[src/rtl/spi_wb_pkg.sv]
// Shared definitions for the SPI-to-Wishbone sequencer.
// Provides the frame sequencer state encoding and the fixed reply byte codes
// returned to the SPI master.
package spi_wb_pkg;

  typedef enum logic [2:0] {
    CMD,
    ADR,
    WDATA,
    REQ,
    WAIT,
    REPLY,
    DONE
  } state_t;

  localparam logic [7:0] STALL_BYTE = 8'h00;
  localparam logic [7:0] ACK_BYTE   = 8'hFF;
  localparam logic [7:0] ERR_BYTE   = 8'hEE;

endpackage

[src/rtl/spi_wb_shreg.sv]
// 32-bit byte-wide shift register, MSB first.
// Ports:
//   clk, rst_n  clock and asynchronous active-low reset (clears q)
//   load        parallel load of load_data (wins over shift)
//   load_data   32-bit parallel value
//   shift       shift q left by one byte, inserting shift_in at the bottom
//   shift_in    byte inserted on shift
//   q           register contents; q[31:24] is the next byte out
module spi_wb_shreg (
  input  logic        clk,
  input  logic        rst_n,
  input  logic        load,
  input  logic [31:0] load_data,
  input  logic        shift,
  input  logic [7:0]  shift_in,
  output logic [31:0] q
);

  always_ff @(posedge clk or negedge rst_n) begin
    if (!rst_n) begin
      q <= '0;
    end else if (load) begin
      q <= load_data;
    end else if (shift) begin
      q <= {q[23:0], shift_in};
    end
  end

endmodule

[src/rtl/spi_wb_sequencer.sv]
// Frame sequencer turning received SPI bytes into one Wishbone B4 pipelined
// cycle per frame, answering every received byte with exactly one reply byte.
// Frame: W000SSSS, ADR, then four DAT bytes (MSB first) for writes.
// Reply stream: 0x00 while busy, then 0xFF (ack) or 0xEE (timeout), then
// four read data bytes MSB first for reads.
// Ports:
//   clk, rst_n             clock, asynchronous active-low reset
//   rx_start               new frame (CSN fell); aborts whatever is running
//   rx_stb, rx_data        received byte strobe and value
//   tx_stb, tx_data        reply byte strobe (one clk after rx_stb) and value
//   wb_cyc .. wb_dat_o     Wishbone master outputs
//   wb_dat_i, wb_stall,
//   wb_ack                 Wishbone slave responses
module spi_wb_sequencer
  import spi_wb_pkg::*;
#(
  parameter int TIMEOUT = 1024
) (
  input  logic        clk,
  input  logic        rst_n,
  input  logic        rx_start,
  input  logic        rx_stb,
  input  logic [7:0]  rx_data,
  output logic        tx_stb,
  output logic [7:0]  tx_data,
  output logic        wb_cyc,
  output logic        wb_stb,
  output logic        wb_we,
  output logic [3:0]  wb_sel,
  output logic [7:0]  wb_adr,
  output logic [31:0] wb_dat_o,
  input  logic [31:0] wb_dat_i,
  input  logic        wb_stall,
  input  logic        wb_ack
);

  localparam int TW = $clog2(TIMEOUT) + 1;

  state_t        state, state_d, cur;
  logic [2:0]    cnt, cnt_d;
  logic [TW-1:0] tmo, tmo_d;
  logic          status_err, status_d;
  logic          latch_cmd, latch_adr, wr_shift;
  logic          rd_load, rd_shift;
  logic [31:0]   rd_load_val, rd_q;
  logic [7:0]    tx_data_d;
  logic          unused_rd;

  assign unused_rd = ^rd_q[23:0];

  // Bus handshake is decoded straight from the state register, so an abort
  // or completion drops cyc/stb on the same edge that leaves REQ/WAIT.
  assign wb_cyc = (state == REQ) || (state == WAIT);
  assign wb_stb = (state == REQ);

  spi_wb_shreg u_wr (
    .clk       (clk),
    .rst_n     (rst_n),
    .load      (1'b0),
    .load_data (32'h0),
    .shift     (wr_shift),
    .shift_in  (rx_data),
    .q         (wb_dat_o)
  );

  spi_wb_shreg u_rd (
    .clk       (clk),
    .rst_n     (rst_n),
    .load      (rd_load),
    .load_data (rd_load_val),
    .shift     (rd_shift),
    .shift_in  (8'h00),
    .q         (rd_q)
  );

  always_ff @(posedge clk or negedge rst_n) begin
    if (!rst_n) state <= CMD;
    else        state <= state_d;
  end

  always_comb begin
    state_d     = state;
    cnt_d       = cnt;
    tmo_d       = '0;
    status_d    = status_err;
    latch_cmd   = 1'b0;
    latch_adr   = 1'b0;
    wr_shift    = 1'b0;
    rd_load     = 1'b0;
    rd_load_val = '0;
    rd_shift    = 1'b0;
    tx_data_d   = STALL_BYTE;
    // rx_start restarts the frame; a byte arriving with it is the new CMD.
    cur         = rx_start ? CMD : state;
    if (rx_start) state_d = CMD;

    unique case (cur)
      CMD: begin
        if (rx_stb) begin
          latch_cmd = 1'b1;
          state_d   = ADR;
        end
      end
      ADR: begin
        if (rx_stb) begin
          latch_adr = 1'b1;
          cnt_d     = '0;
          state_d   = wb_we ? WDATA : REQ;
        end
      end
      WDATA: begin
        if (rx_stb) begin
          wr_shift = 1'b1;
          cnt_d    = cnt + 3'd1;
          if (cnt == 3'd3) state_d = REQ;
        end
      end
      REQ, WAIT: begin
        tmo_d = tmo + 1'b1;
        if (cur == REQ && !wb_stall) state_d = WAIT;
        // An ack with stb accepted in the same clk completes without WAIT.
        if (wb_ack && (cur == WAIT || !wb_stall)) begin
          rd_load     = 1'b1;
          rd_load_val = wb_dat_i;
          status_d    = 1'b0;
          cnt_d       = '0;
          state_d     = REPLY;
        end else if (tmo == TW'(TIMEOUT - 1)) begin
          rd_load     = 1'b1;
          rd_load_val = '0;
          status_d    = 1'b1;
          cnt_d       = '0;
          state_d     = REPLY;
        end
      end
      REPLY: begin
        if (rx_stb) begin
          if (cnt == 3'd0) begin
            tx_data_d = status_err ? ERR_BYTE : ACK_BYTE;
            if (wb_we) state_d = DONE;
            else       cnt_d   = 3'd1;
          end else begin
            tx_data_d = rd_q[31:24];
            rd_shift  = 1'b1;
            cnt_d     = cnt + 3'd1;
            if (cnt == 3'd4) state_d = DONE;
          end
        end
      end
      DONE: begin
      end
      default: state_d = CMD;
    endcase
  end

  always_ff @(posedge clk or negedge rst_n) begin
    if (!rst_n) begin
      wb_we      <= 1'b0;
      wb_sel     <= '0;
      wb_adr     <= '0;
      cnt        <= '0;
      tmo        <= '0;
      status_err <= 1'b0;
      tx_stb     <= 1'b0;
      tx_data    <= STALL_BYTE;
    end else begin
      if (latch_cmd) begin
        wb_we  <= rx_data[7];
        wb_sel <= rx_data[3:0];
      end
      if (latch_adr) wb_adr <= rx_data;
      cnt        <= cnt_d;
      tmo        <= tmo_d;
      status_err <= status_d;
      tx_stb     <= rx_stb;
      tx_data    <= rx_stb ? tx_data_d : STALL_BYTE;
    end
  end

endmodule

[config.mk]
export PLATFORM = ihp-sg13g2
export DESIGN_NAME = spi_wb_sequencer
export DESIGN_NICKNAME = d
export VERILOG_FILES = /design/src/rtl/spi_wb_pkg.sv /design/src/rtl/spi_wb_shreg.sv /design/src/rtl/spi_wb_sequencer.sv
export SDC_FILE = /design/constraint.sdc
export NUM_CORES = 1
export LEC_CHECK = 0
export BUFFER_PORTS_ARGS = -buffer_cell sg13g2_buf_2
export CORE_AREA = 18 18 214 168
export CTS_CLUSTER_DIAMETER = 40
export CTS_CLUSTER_SIZE = 5
export DETAILED_ROUTE_END_ITERATION = 7
export DIE_AREA = 0 0 232 186
export PLACE_DENSITY_LB_ADDON = 0.3
export SKIP_CTS_REPAIR_TIMING = 1
export SLEW_MARGIN = 20
export SYNTH_ARGS = -nofsm -noshare
export SYNTH_HDL_FRONTEND = slang
export SYNTH_SLANG_ARGS = --single-unit
[constraint.sdc]
create_clock -name clk -period 1.2 [get_ports clk]
set_clock_uncertainty 0.15 [all_clocks]
set_input_delay 0.06 -clock clk [delete_from_list [all_inputs] [get_ports clk]]
set_output_delay 0.06 -clock clk [all_outputs]
set_load 0.005 [all_outputs]
Yosys cells after proc, flatten, opt, wreduce, memory -nomap -nowiden --
Cells that the tools add are included.
Cells by class: reduce and logical (&&, ||, !) cells 13, add/subtract/negate cells 2, equality and inequality tests 16, multiplexer cells 43
Operators with widths (count):
- $mux 32 | 4
- $mux 3 | 19
- $mux 8 | 3
- $pmux 3 s6 | 1
- $eq 3x3->1 const B | 5
- $mux 1 | 13
- $eq 3x2->1 const B | 4
- $pmux 3 s4 | 1
- $add 11x1->11 const B | 1
- $eq 11x10->1 const B | 1
- $mux 11 | 1
- $logic_not 3->1 | 2
- $ne 2x2->1 const B | 3
- $ne 3x3->1 const B | 2
- $reduce_and 6->1 | 1
- $mux 5 | 1
- $reduce_bool 2->1 | 2
- $reduce_bool 4->1 | 1
- $add 3x1->3 const B | 1
- $eq 3x1->1 const B | 1
- $logic_and 1x1->1 | 2
- $logic_or 1x1->1 | 2
- $reduce_and 2->1 | 1
- $reduce_or 2->1 | 1
- $logic_not 1->1 | 1
Storage, ports and cells: logic and storage cells 85, output and inout port bits 56, register bits after elaboration 104

Depth between registers and ports, before layout --
Gate-level depths: netlist of the first run.
depth in word-level cells 7, mapped depth 9, gate-level depth less buffers 6

By module --
From an unflattened synthesis of the first run, not the netlist that was laid out.
Second synthesis, totals: cell total of the unflattened synthesis 431, area, all modules 9688.8 µm²
By module, submodules not included:
- spi_wb_shreg | cells each 104, seq. area each 1567.6 µm², times used 2, area each 2966.5 µm²
- spi_wb_sequencer | cells each 223, seq. area each 1959.6 µm², times used 1, area each 3755.7 µm²

Worst setup path before layout of the first run --
Ideal clock, no wire load.
path kind register to register, from reg tmo[1], to reg u_rd.q[11], data required time 0.911 ns, cell stages (with the launch flop) 8, setup slack -0.125 ns, library setup time 0.139 ns, arrival 1.036 ns, cell sequence dfrbpq_1 -> nand4_1 -> nor4_2 -> a21o_1 -> buf_8 -> a21oi_2 -> buf_4 -> a221oi_1
On the way: longest elaborated chain between the ends 5
RTL lines:
- start: declaration | line spi_wb_sequencer.sv:41 | logic [TW-1:0] tmo, tmo_d;
- start signal: assignment | line spi_wb_sequencer.sv:173 | tmo <= tmo_d;
- $eq 11x10->1 * | line spi_wb_sequencer.sv:128 | end else if (tmo == TW'(TIMEOUT - 1)) begin
- $mux 1 * | line spi_wb_sequencer.sv:128
- $mux 1 * | line spi_wb_sequencer.sv:122 | if (wb_ack && (cur == WAIT || !wb_stall)) begin
- $mux 1 * | line spi_wb_sequencer.sv:97 | unique case (cur)
- $mux 32 or $reduce_bool 2->1 (tied branches)
- end signal: assignment | line spi_wb_shreg.sv:23 | q <= load_data;
- end signal: assignment | line spi_wb_shreg.sv:25 | q <= {q[23:0], shift_in};
- end: declaration | line spi_wb_shreg.sv:16 | output logic [31:0] q
Mark *: on every way between the ends. The rest lies on a longest branch, timed or not. A chain may end at the register's enable or synchronous reset.

Worst setup path after layout of the first run --
from reg tmo[5], to reg u_rd.q[13]
Same word-level chain as after synthesis.

==> impl_metrics.py, run 1 <==
metrics = {
    "cts": {
        "numCtsBuffers": 17,
        "root_buffer": "buf_8",
        "cts_tree": "done",
        "htreeDepth": 4,
        "cts_sinks": 104,
        "cts_max_path_buffers": 2,
        "clkTransAtPathRegs_ns": 0.03,
        "clock_latency_ns": 0.30,
    },
    "flow_run": {
        "max_cap_viol_count": 0,
    },
    "global_route": {
        "grt_pass1_wl_mm": 27.0,
        "grt_pass1_vias": 3942,
        "track_usage": 0.0550,
        "overflow": 0,
        "grt_max_degree": 17,
        "antenna_found_initial": 0,
    },
    "finish": {
        "layout-drive-gt1-share": 0.279,
        "area_growth_pct": 41.5,
        "fin_cells": 698,
        "nNetsFinal": 731,
        "antenna_cells": 0,
    },
    "die": {
        "design.die.area_um2": 43200,
        "ioPinCount": 102,
        "tap_cells": 0,
        "start_util": 0.296,
        "die_x_um": 232,
        "die_y_um": 186,
        "fp-row-count": 39,
        "core_um2": 28800,
    },
    "worst_setup_path": {
        "critPathMaxStageDelay_ns": 0.18,
        "critPathSlowestCell": "dfrbpq_2",
        "worst_setup_path_end_kind": "flop",
        "crit_fanout": 8,
        "r2r_cells": 8,
        "reg2reg_to": "u_rd.q[13]$_DFFE_PN0P_",
        "crit_arrival_ns": 1.44,
        "critPathKind": "reg2reg",
        "r2r_slack_ns": -0.23,
        "rr_startpoint": "tmo[5]$_DFF_PN0_",
        "critPathRequiredTime_ns": 1.21,
        "critPathLaunchType": "flop",
        "cp_cell_sequence": "nand4_1 > buf_2 > nor4_2 > a21o_1 > a21oi_2 > buf_8 > buf_16 > a221oi_1",
    },
    "placement": {
        "numPortBuffers": 101,
        "gp_congestion": 0.477,
        "placed_cells": 605,
        "place_ws_ns": -0.288,
        "post-dp-hpwl_mm": 14.0,
    },
    "synthesis": {
        "synth_top_area_share": 0.598,
        "synth.area.top_cells": "dfrbpq_1 (60%), mux2_1 (10%), nor2_1 (4.5%)",
        "yosysWarnings": 1,
        "synth_common_cells": "dfrbpq_1 (104), nor2_1 (53), mux2_1 (47)",
        "synth_ff_type": "dfrbpq_1",
        "synth_seq_cells": 104,
        "syn-instance-count": 433,
        "netlist_area_um2": 8530,
        "ys_seq_area_frac": 0.598,
        "syn_area_per_cell_um2": 19.7,
        "yosysUniqueCellTypes": 31,
        "yosysMostFrequentCell": "dfrbpq_1",
        "yosysTopAreaCell": "dfrbpq_1",
        "syn_nets": 479,
    },
    "pwr": {
        "power_density_nw_per_um2": 973,
        "seq_power_share": 0.557,
        "ir_drop_mv": 12.5,
        "internal_power_mw": 9.40,
        "swShare": 0.199,
        "power_switching_mw": 2.34,
        "pwr-share-clk": 0.266,
        "leakagePower_nw": 1140,
        "fin_total_pwr_mw": 11.7,
        "pwr-share-comb": 0.177,
    },
    "timing": {
        "hold_viol": 2,
        "achievable-frequency_mhz": 698,
        "slew_headroom": 0.903,
        "holdWs_ns": -0.0183,
        "setup_viol": 45,
        "tightest_slew_ns": 0.242,
        "post-route-period-util": 1.19,
        "rsz0062_at_grt": "yes",
        "fin_crit_ns": 1.43,
        "worst_slack_ns": -0.232,
        "final_max_slew_viol_count": 0,
        "drv_fanout": 1,
    },
    "detailed_routing": {
        "ant_nets": 0,
        "avgRoutedWirePerCell_um": 26.6,
        "detail_route.iter0.violations": 307,
        "via_per_inst": 5.64,
        "first_pass_iters": 4,
        "wl_metal2_mm": 11.2,
        "drc": 0,
        "wl_mm": 18.6,
        "wl_metal4_um": 434,
        "vias": 3939,
        "wl_metal3_mm": 6.99,
    },
    "worst_hold_path": {
        "holdPathStages": 4,
        "worstHoldStart": "rx_stb",
        "min_path_type": "in2reg",
        "min_to": "state[0]$_DFF_PN0_",
    },
    "run_status": {
        "failed_checks": "hold timing, fanout limit, setup timing",
        "status": "finished, violations left",
    },
}
==> kinds of logic after synthesis <==
group           count (synthesis)  share of synthesized area
compound gates                 81                      0.105
simple gates                  123                      0.122
flops                         104                      0.598
buf+inv                        68                     0.0585
mux                            47                      0.100
xor+xnor                       10                     0.0170
==> cell type report <==
cell class	count	area, um^2
clock inverter	8	43.5
timing repair buffer	262	2910
sequential	104	5110
clock buffer	24	800
fill	1719	16700
inverter	39	225
multi-input combinational	261	2980
==> worst max-delay path by stage <==
stage                     startpoint                      to  slack, ns  cells past startpoint
floorplan           tmo[4]$_DFF_PN0_  u_rd.q[11]$_DFFE_PN0P_      -0.09                      7
global placement    tmo[7]$_DFF_PN0_   u_rd.q[5]$_DFFE_PN0P_      -0.24                      7
detailed placement  tmo[7]$_DFF_PN0_   u_rd.q[2]$_DFFE_PN0P_      -0.29                      7
CTS                 tmo[7]$_DFF_PN0_   u_rd.q[2]$_DFFE_PN0P_      -0.30                      7
global route        tmo[5]$_DFF_PN0_  u_rd.q[16]$_DFFE_PN0P_      -0.38                      7
finish              tmo[5]$_DFF_PN0_  u_rd.q[13]$_DFFE_PN0P_      -0.23                      8
==> critical path, delay by kind of cell (launching register included) <==
kind	cells	cell delay [ns]
AND/OR/NAND/NOR	2	0.28
flip-flops	1	0.18
AO/OA/AOI/OAI	3	0.39
buffers and inverters	3	0.29
==> state kept, by name, indices dropped and copies added (netlist names) <==
register    cells
u_rd.q         32
u_wr.q         32
tmo            11
tx_data         8
wb_adr          8
wb_sel          4
cnt             3
state           3
status_err      1
tx_stb          1
wb_we           1
==> routing by layer <==
| layer | track usage | up-vias | part of all wire |
|---|---|---|---|
| Metal1 | - | 2097 | - |
| Metal2 | 0.148 | 1771 | 0.60 |
| Metal3 | 0.0805 | 71 | 0.38 |
| Metal4 | 0 | 0 | 0.023 |
| Metal5 | 0 | - | 0 |
==> cell usage in the layout, fill, tap and decap left out, types with 4 or more instances in the layout <==
cell type / instances
buf_2: 123
dfrbpq_1: 97
buf_1: 73
nor2_1: 51
mux2_1: 47
inv_1: 46
dlygate4sd3_1: 44
a21oi_1: 36
a221oi_1: 24
nand2_1: 21
buf_8: 17
buf_16: 17
nand3_1: 13
buf_4: 12
o21ai_1: 11
nand4_1: 7
xor2_1: 7
dfrbpq_2: 7
nand2_2: 4
a21oi_2: 4
a21o_1: 4
==> per-stage QoR <==
stage	area, um^2	TNS [ns]	utilization
after CTS	10900	-9.87	0.380
after floorplan	8570	-2.49	-
final	12100	-7.01	0.419
after global placement	10100	-7.18	0.351
after global routing	12100	-12.55	0.419
after detailed placement	10100	-9.53	0.351
==> power groups by stage <==
stage | Combinational, mW | Sequential, mW | Clock [mW]
floorplan | 1.03 | 6.48 | 0
global placement | 1.85 | 6.57 | 0
detailed placement | 1.87 | 6.59 | 0
CTS | 1.89 | 6.55 | 3.21
global route | 2.29 | 6.64 | 3.35
finish | 2.07 | 6.54 | 3.13
No activity file was read; power rests on OpenSTA's default activity.
==> run 2, diff against run 1 <==
TNS_END_PERCENT = 10   (was not set)
==> impl_metrics.py, run 2 (synthesis results as in run 1) <==
metrics = {
    "die": {
        "core_um2": 28800,
        "die_y_um": 186,
        "start_util": 0.296,
        "die_x_um": 232,
        "ioPinCount": 102,
        "design.die.area_um2": 43200,
        "fp-row-count": 39,
        "tap_cells": 0,
    },
    "global_route": {
        "antenna_found_initial": 0,
        "overflow": 0,
        "track_usage": 0.0541,
        "grt_pass1_wl_mm": 26.9,
        "grt_pass1_vias": 3976,
        "grt_max_degree": 17,
    },
    "finish": {
        "largest_registers": "u_rd.q x32, u_wr.q x32, tmo x11",
        "area_growth_pct": 38.5,
        "final_cell_mix": "buf_2 (121), dfrbpq_1 (99), buf_1 (63), nor2_1 (53), mux2_1 (47)",
        "antenna_cells": 0,
        "final_cell_area_um2": 11800,
        "nNetsFinal": 715,
        "final_common_cell": "buf_2",
        "layout-drive-gt1-share": 0.269,
    },
    "worst_setup_path": {
        "critPathRequiredTime_ns": 1.20,
        "crit_path_start": "tmo[3]$_DFF_PN0_",
        "crit_fanout": 8,
        "r2r_cells": 7,
        "rr_startpoint": "tmo[3]$_DFF_PN0_",
        "critPathKind": "reg2reg",
        "r2r_slack_ns": -0.18,
        "reg2reg_to": "u_rd.q[13]$_DFFE_PN0P_",
        "worst_setup_path_end_kind": "flop",
        "crit_end": "u_rd.q[13]$_DFFE_PN0P_",
        "critPathLaunchType": "flop",
        "crit_arrival_ns": 1.38,
    },
    "placement": {
        "numPortBuffers": 101,
        "placed_area_um2": 10200,
        "gp_congestion": 0.491,
        "post-dp-hpwl_mm": 13.7,
    },
    "detailed_routing": {
        "drc": 0,
        "avgRoutedWirePerCell_um": 26.5,
        "vias": 3794,
        "wl_mm": 18.1,
        "first_pass_iters": 4,
        "detail_route.iter0.violations": 256,
        "via_per_inst": 5.57,
        "ant_nets": 0,
    },
    "timing": {
        "achievable-frequency_mhz": 725,
        "post-route-period-util": 1.15,
        "rsz0062_at_grt": "yes",
        "setup_viol": 42,
        "drv_fanout": 1,
        "final_max_slew_viol_count": 0,
        "hold_viol": 2,
        "worst_slack_ns": -0.180,
        "setup_tns_ns": -4.83,
        "slew_headroom": 0.906,
        "fin_crit_ns": 1.38,
        "tightest_slew_ns": 0.235,
        "holdWs_ns": -0.00826,
    },
    "pwr": {
        "leakagePower_nw": 1150,
        "ir_drop_mv": 13.7,
        "power_density_nw_per_um2": 987,
    },
    "cts": {
        "clock_latency_ns": 0.30,
        "cts_max_path_buffers": 2,
        "numCtsBuffers": 17,
        "cts_tree": "done",
        "cts_sinks": 104,
        "htreeDepth": 4,
        "clkTransAtPathRegs_ns": 0.03,
        "root_buffer": "buf_8",
    },
    "run_status": {
        "failed_checks": "hold timing, fanout limit, setup timing",
        "status": "finished, violations left",
    },
    "worst_hold_path": {
        "holdPathStages": 5,
        "min_path_type": "in2reg",
    },
    "flow_run": {
        "max_cap_viol_count": 0,
    },
}
run 2: changes by cell type in the layout (fill, tap and decap cells not counted), moves of 2 or more:
cell | before | now
buf_2 | 123 | 121
nor2_2 | 3 | 1
buf_8 | 17 | 13
buf_1 | 73 | 63
dfrbpq_2 | 7 | 5
dfrbpq_1 | 97 | 99
nor2_1 | 51 | 53
run 2: how the worst min path moves through the flow:
stage	start	endpoint	slack, ns
after floorplan	rx_stb	tx_stb$_DFF_PN0_	-0.06
after global placement	wb_dat_i[1]	u_rd.q[1]$_DFFE_PN0P_	0.07
after detailed placement	wb_dat_i[2]	u_rd.q[2]$_DFFE_PN0P_	0.07
after CTS	wb_dat_i[2]	u_rd.q[2]$_DFFE_PN0P_	-0.25
after global routing	rx_stb	state[1]$_DFF_PN0_	0.01
final	rx_stb	state[1]$_DFF_PN0_	-0.008
run 2: metal layers:
layer   up-vias  share of wire  global-route usage  wire [um]
Metal1     2060              -                   -          -
Metal2     1700           0.59               0.139      10600
Metal3       34           0.40              0.0841       7270
Metal4        0          0.012                   0        215
Metal5        -              0                   0          0
run 2: where the power goes:
part / total [mW] / switching, mW / internal [mW]
combinational: 2.00 / 0.858 / 1.14
sequential: 6.52 / 0.403 / 6.12
clock: 3.13 / 1.05 / 2.07
run 2: area by class of cell:
cell class / instances / area (um^2)
multi-input combinational: 261 / 2970
fill: 1748 / 17000
timing repair buffer: 246 / 2690
clock buffer: 23 / 793
inverter: 39 / 214
clock inverter: 8 / 43.5
sequential: 104 / 5100
run 2: worst max-delay path, cell delays in order (launching register included):
cell	delay, ns
dfrbpq_1	0.19
nand4_1	0.13
buf_2	0.11
nor4_2	0.13
a21o_1	0.14
a21oi_2	0.11
buf_4	0.13
a221oi_1	0.14
run 2: metrics by stage:
stage | cells | hold slack, ns | worst slack, ns | total power [mW] | util
after CTS | 634 | -0.251 | -0.192 | 11.6 | 0.382
final | 681 | -0.00826 | -0.180 | 11.6 | 0.410
after floorplan | 433 | -0.0578 | -0.0933 | 7.49 | -
after global placement | 603 | 0.0718 | -0.124 | 8.45 | 0.353
after global routing | 681 | 0.0108 | -0.316 | 12.2 | 0.410
after detailed placement | 603 | 0.0748 | -0.187 | 8.48 | 0.353
==> run 3, diff against run 2 <==
CTS_BUF_LIST = sg13g2_buf_4   (was not set)
RECOVER_POWER = 100   (was not set)
==> impl_metrics.py, run 3 (synthesis results as in run 1) <==
metrics = {
    "timing": {
        "final_max_slew_viol_count": 0,
        "drv_fanout": 1,
        "hold_viol": 0,
        "achievable-frequency_mhz": 720,
        "tightest_slew_ns": 0.229,
        "fin_crit_ns": 1.39,
        "setup_tns_ns": -6.88,
        "slew_headroom": 0.909,
        "worst_slack_ns": -0.189,
        "post-route-period-util": 1.16,
        "setup_viol": 74,
        "rsz0062_at_grt": "yes",
    },
    "global_route": {
        "busiest_layer": "Metal2",
        "grt_max_degree": 17,
        "grt_pass1_wl_mm": 26.8,
        "overflow": 0,
        "grt_use_metal4": 0,
        "antenna_found_initial": 0,
        "grt_pass1_vias": 3990,
        "grtUsagemetal3": 0.0843,
        "track_usage": 0.0538,
        "use_metal2": 0.138,
    },
    "cts": {
        "cts_sinks": 104,
        "clock_latency_ns": 0.31,
        "root_buffer": "buf_4",
        "htreeDepth": 4,
        "clkTransAtPathRegs_ns": 0.06,
        "cts_max_path_buffers": 2,
        "cts_tree": "done",
        "numCtsBuffers": 17,
    },
    "die": {
        "fp-row-count": 39,
        "ioPinCount": 102,
        "die_x_um": 232,
        "die_y_um": 186,
        "tap_cells": 0,
        "core_um2": 28800,
        "start_util": 0.296,
        "design.die.area_um2": 43200,
    },
    "placement": {
        "placed_cells": 603,
        "numPortBuffers": 101,
        "post-dp-hpwl_mm": 13.7,
        "place_ws_ns": -0.187,
        "gp_congestion": 0.491,
    },
    "finish": {
        "nNetsFinal": 716,
        "largest_registers": "u_rd.q x32, u_wr.q x32, tmo x11",
        "area_growth_pct": 31.3,
        "final_cell_mix": "buf_1 (119), dfrbpq_1 (99), buf_2 (62), inv_1 (52), nor2_1 (50)",
        "fin_cells": 682,
        "antenna_cells": 0,
        "final_common_cell": "buf_1",
        "layout-drive-gt1-share": 0.182,
    },
    "worst_setup_path": {
        "critPathKind": "reg2reg",
        "critPathLaunchType": "flop",
        "crit_fanout": 7,
        "worst_setup_path_end_kind": "flop",
        "critPathRequiredTime_ns": 1.21,
        "crit_arrival_ns": 1.40,
        "r2r_cells": 8,
    },
    "pwr": {
        "leakagePower_nw": 1160,
        "pwr-share-comb": 0.197,
        "pwr-share-clk": 0.138,
        "ir_drop_mv": 6.23,
        "power_density_nw_per_um2": 871,
        "swShare": 0.210,
        "internal_power_mw": 7.70,
        "seq_power_share": 0.665,
        "power_switching_mw": 2.05,
    },
    "detailed_routing": {
        "wl_metal4_um": 226,
        "ant_nets": 0,
        "vias": 3828,
        "wl_metal2_mm": 10.6,
        "drc": 0,
        "wl_mm": 18.1,
        "wl_metal3_mm": 7.34,
        "first_pass_iters": 4,
        "detail_route.iter0.violations": 238,
        "avgRoutedWirePerCell_um": 26.6,
        "via_per_inst": 5.61,
    },
    "worst_hold_path": {
        "min_path_type": "in2reg",
        "holdPathStages": 6,
    },
    "run_status": {
        "failed_checks": "fanout limit, setup timing",
        "status": "finished, violations left",
    },
    "flow_run": {
        "max_cap_viol_count": 0,
    },
}
run 3: power by group through the flow:
stage,Sequential [mW],Combinational [mW],Clock [mW]
after global placement,6.57,1.88,0
after CTS,6.50,1.91,1.40
after floorplan,6.48,1.01,0
after detailed placement,6.58,1.90,0
after global routing,6.58,2.14,1.52
final,6.49,1.92,1.35
run 3: cell type report:
class / count / area [um^2]
fillers: 1832 / 17600
flip-flops and latches: 104 / 5100
multi-input cells: 261 / 2970
repair buffers: 247 / 2580
clock buffers: 17 / 247
inverters: 39 / 214
clock inverters: 14 / 76.2
run 3: metrics by stage:
stage | hold WS [ns] | power [mW] | utilization | area (um^2)
global placement | 0.0718 | 8.45 | 0.353 | 10200
global route | 0.00308 | 10.2 | 0.389 | 11200
detailed placement | 0.0748 | 8.48 | 0.353 | 10200
floorplan | -0.0578 | 7.49 | - | 8550
CTS | -0.261 | 9.82 | 0.364 | 10500
finish | 0.0186 | 9.75 | 0.389 | 11200
run 3: worst max-delay path, cell delays in order (launching register included):
cell	delay, ns
dfrbpq_2	0.21
buf_4	0.11
nor2b_1	0.10
a22oi_1	0.08
nor3_2	0.11
buf_8	0.12
buf_2	0.09
a21oi_1	0.10
a221oi_1	0.16
run 3: layer usage:
layer | vias to the layer above | share of wire
Metal2 | 1723 | 0.58
Metal5 | - | 0
Metal1 | 2058 | -
Metal3 | 47 | 0.40
Metal4 | 0 | 0.012
run 3: final timing paths:
path                                        from                endpoint  slack, ns
max                           state[1]$_DFF_PN0_  u_rd.q[20]$_DFFE_PN0P_      -0.19
min in group asynchronous                  rst_n  u_rd.q[15]$_DFFE_PN0P_       0.28
max in group asynchronous                  rst_n  u_rd.q[18]$_DFFE_PN0P_      -0.04
min reg2reg                u_rd.q[1]$_DFFE_PN0P_   u_rd.q[1]$_DFFE_PN0P_       0.15
min                                       wb_ack  status_err$_DFFE_PN0P_       0.02
max reg2reg                   state[1]$_DFF_PN0_  u_rd.q[20]$_DFFE_PN0P_      -0.19
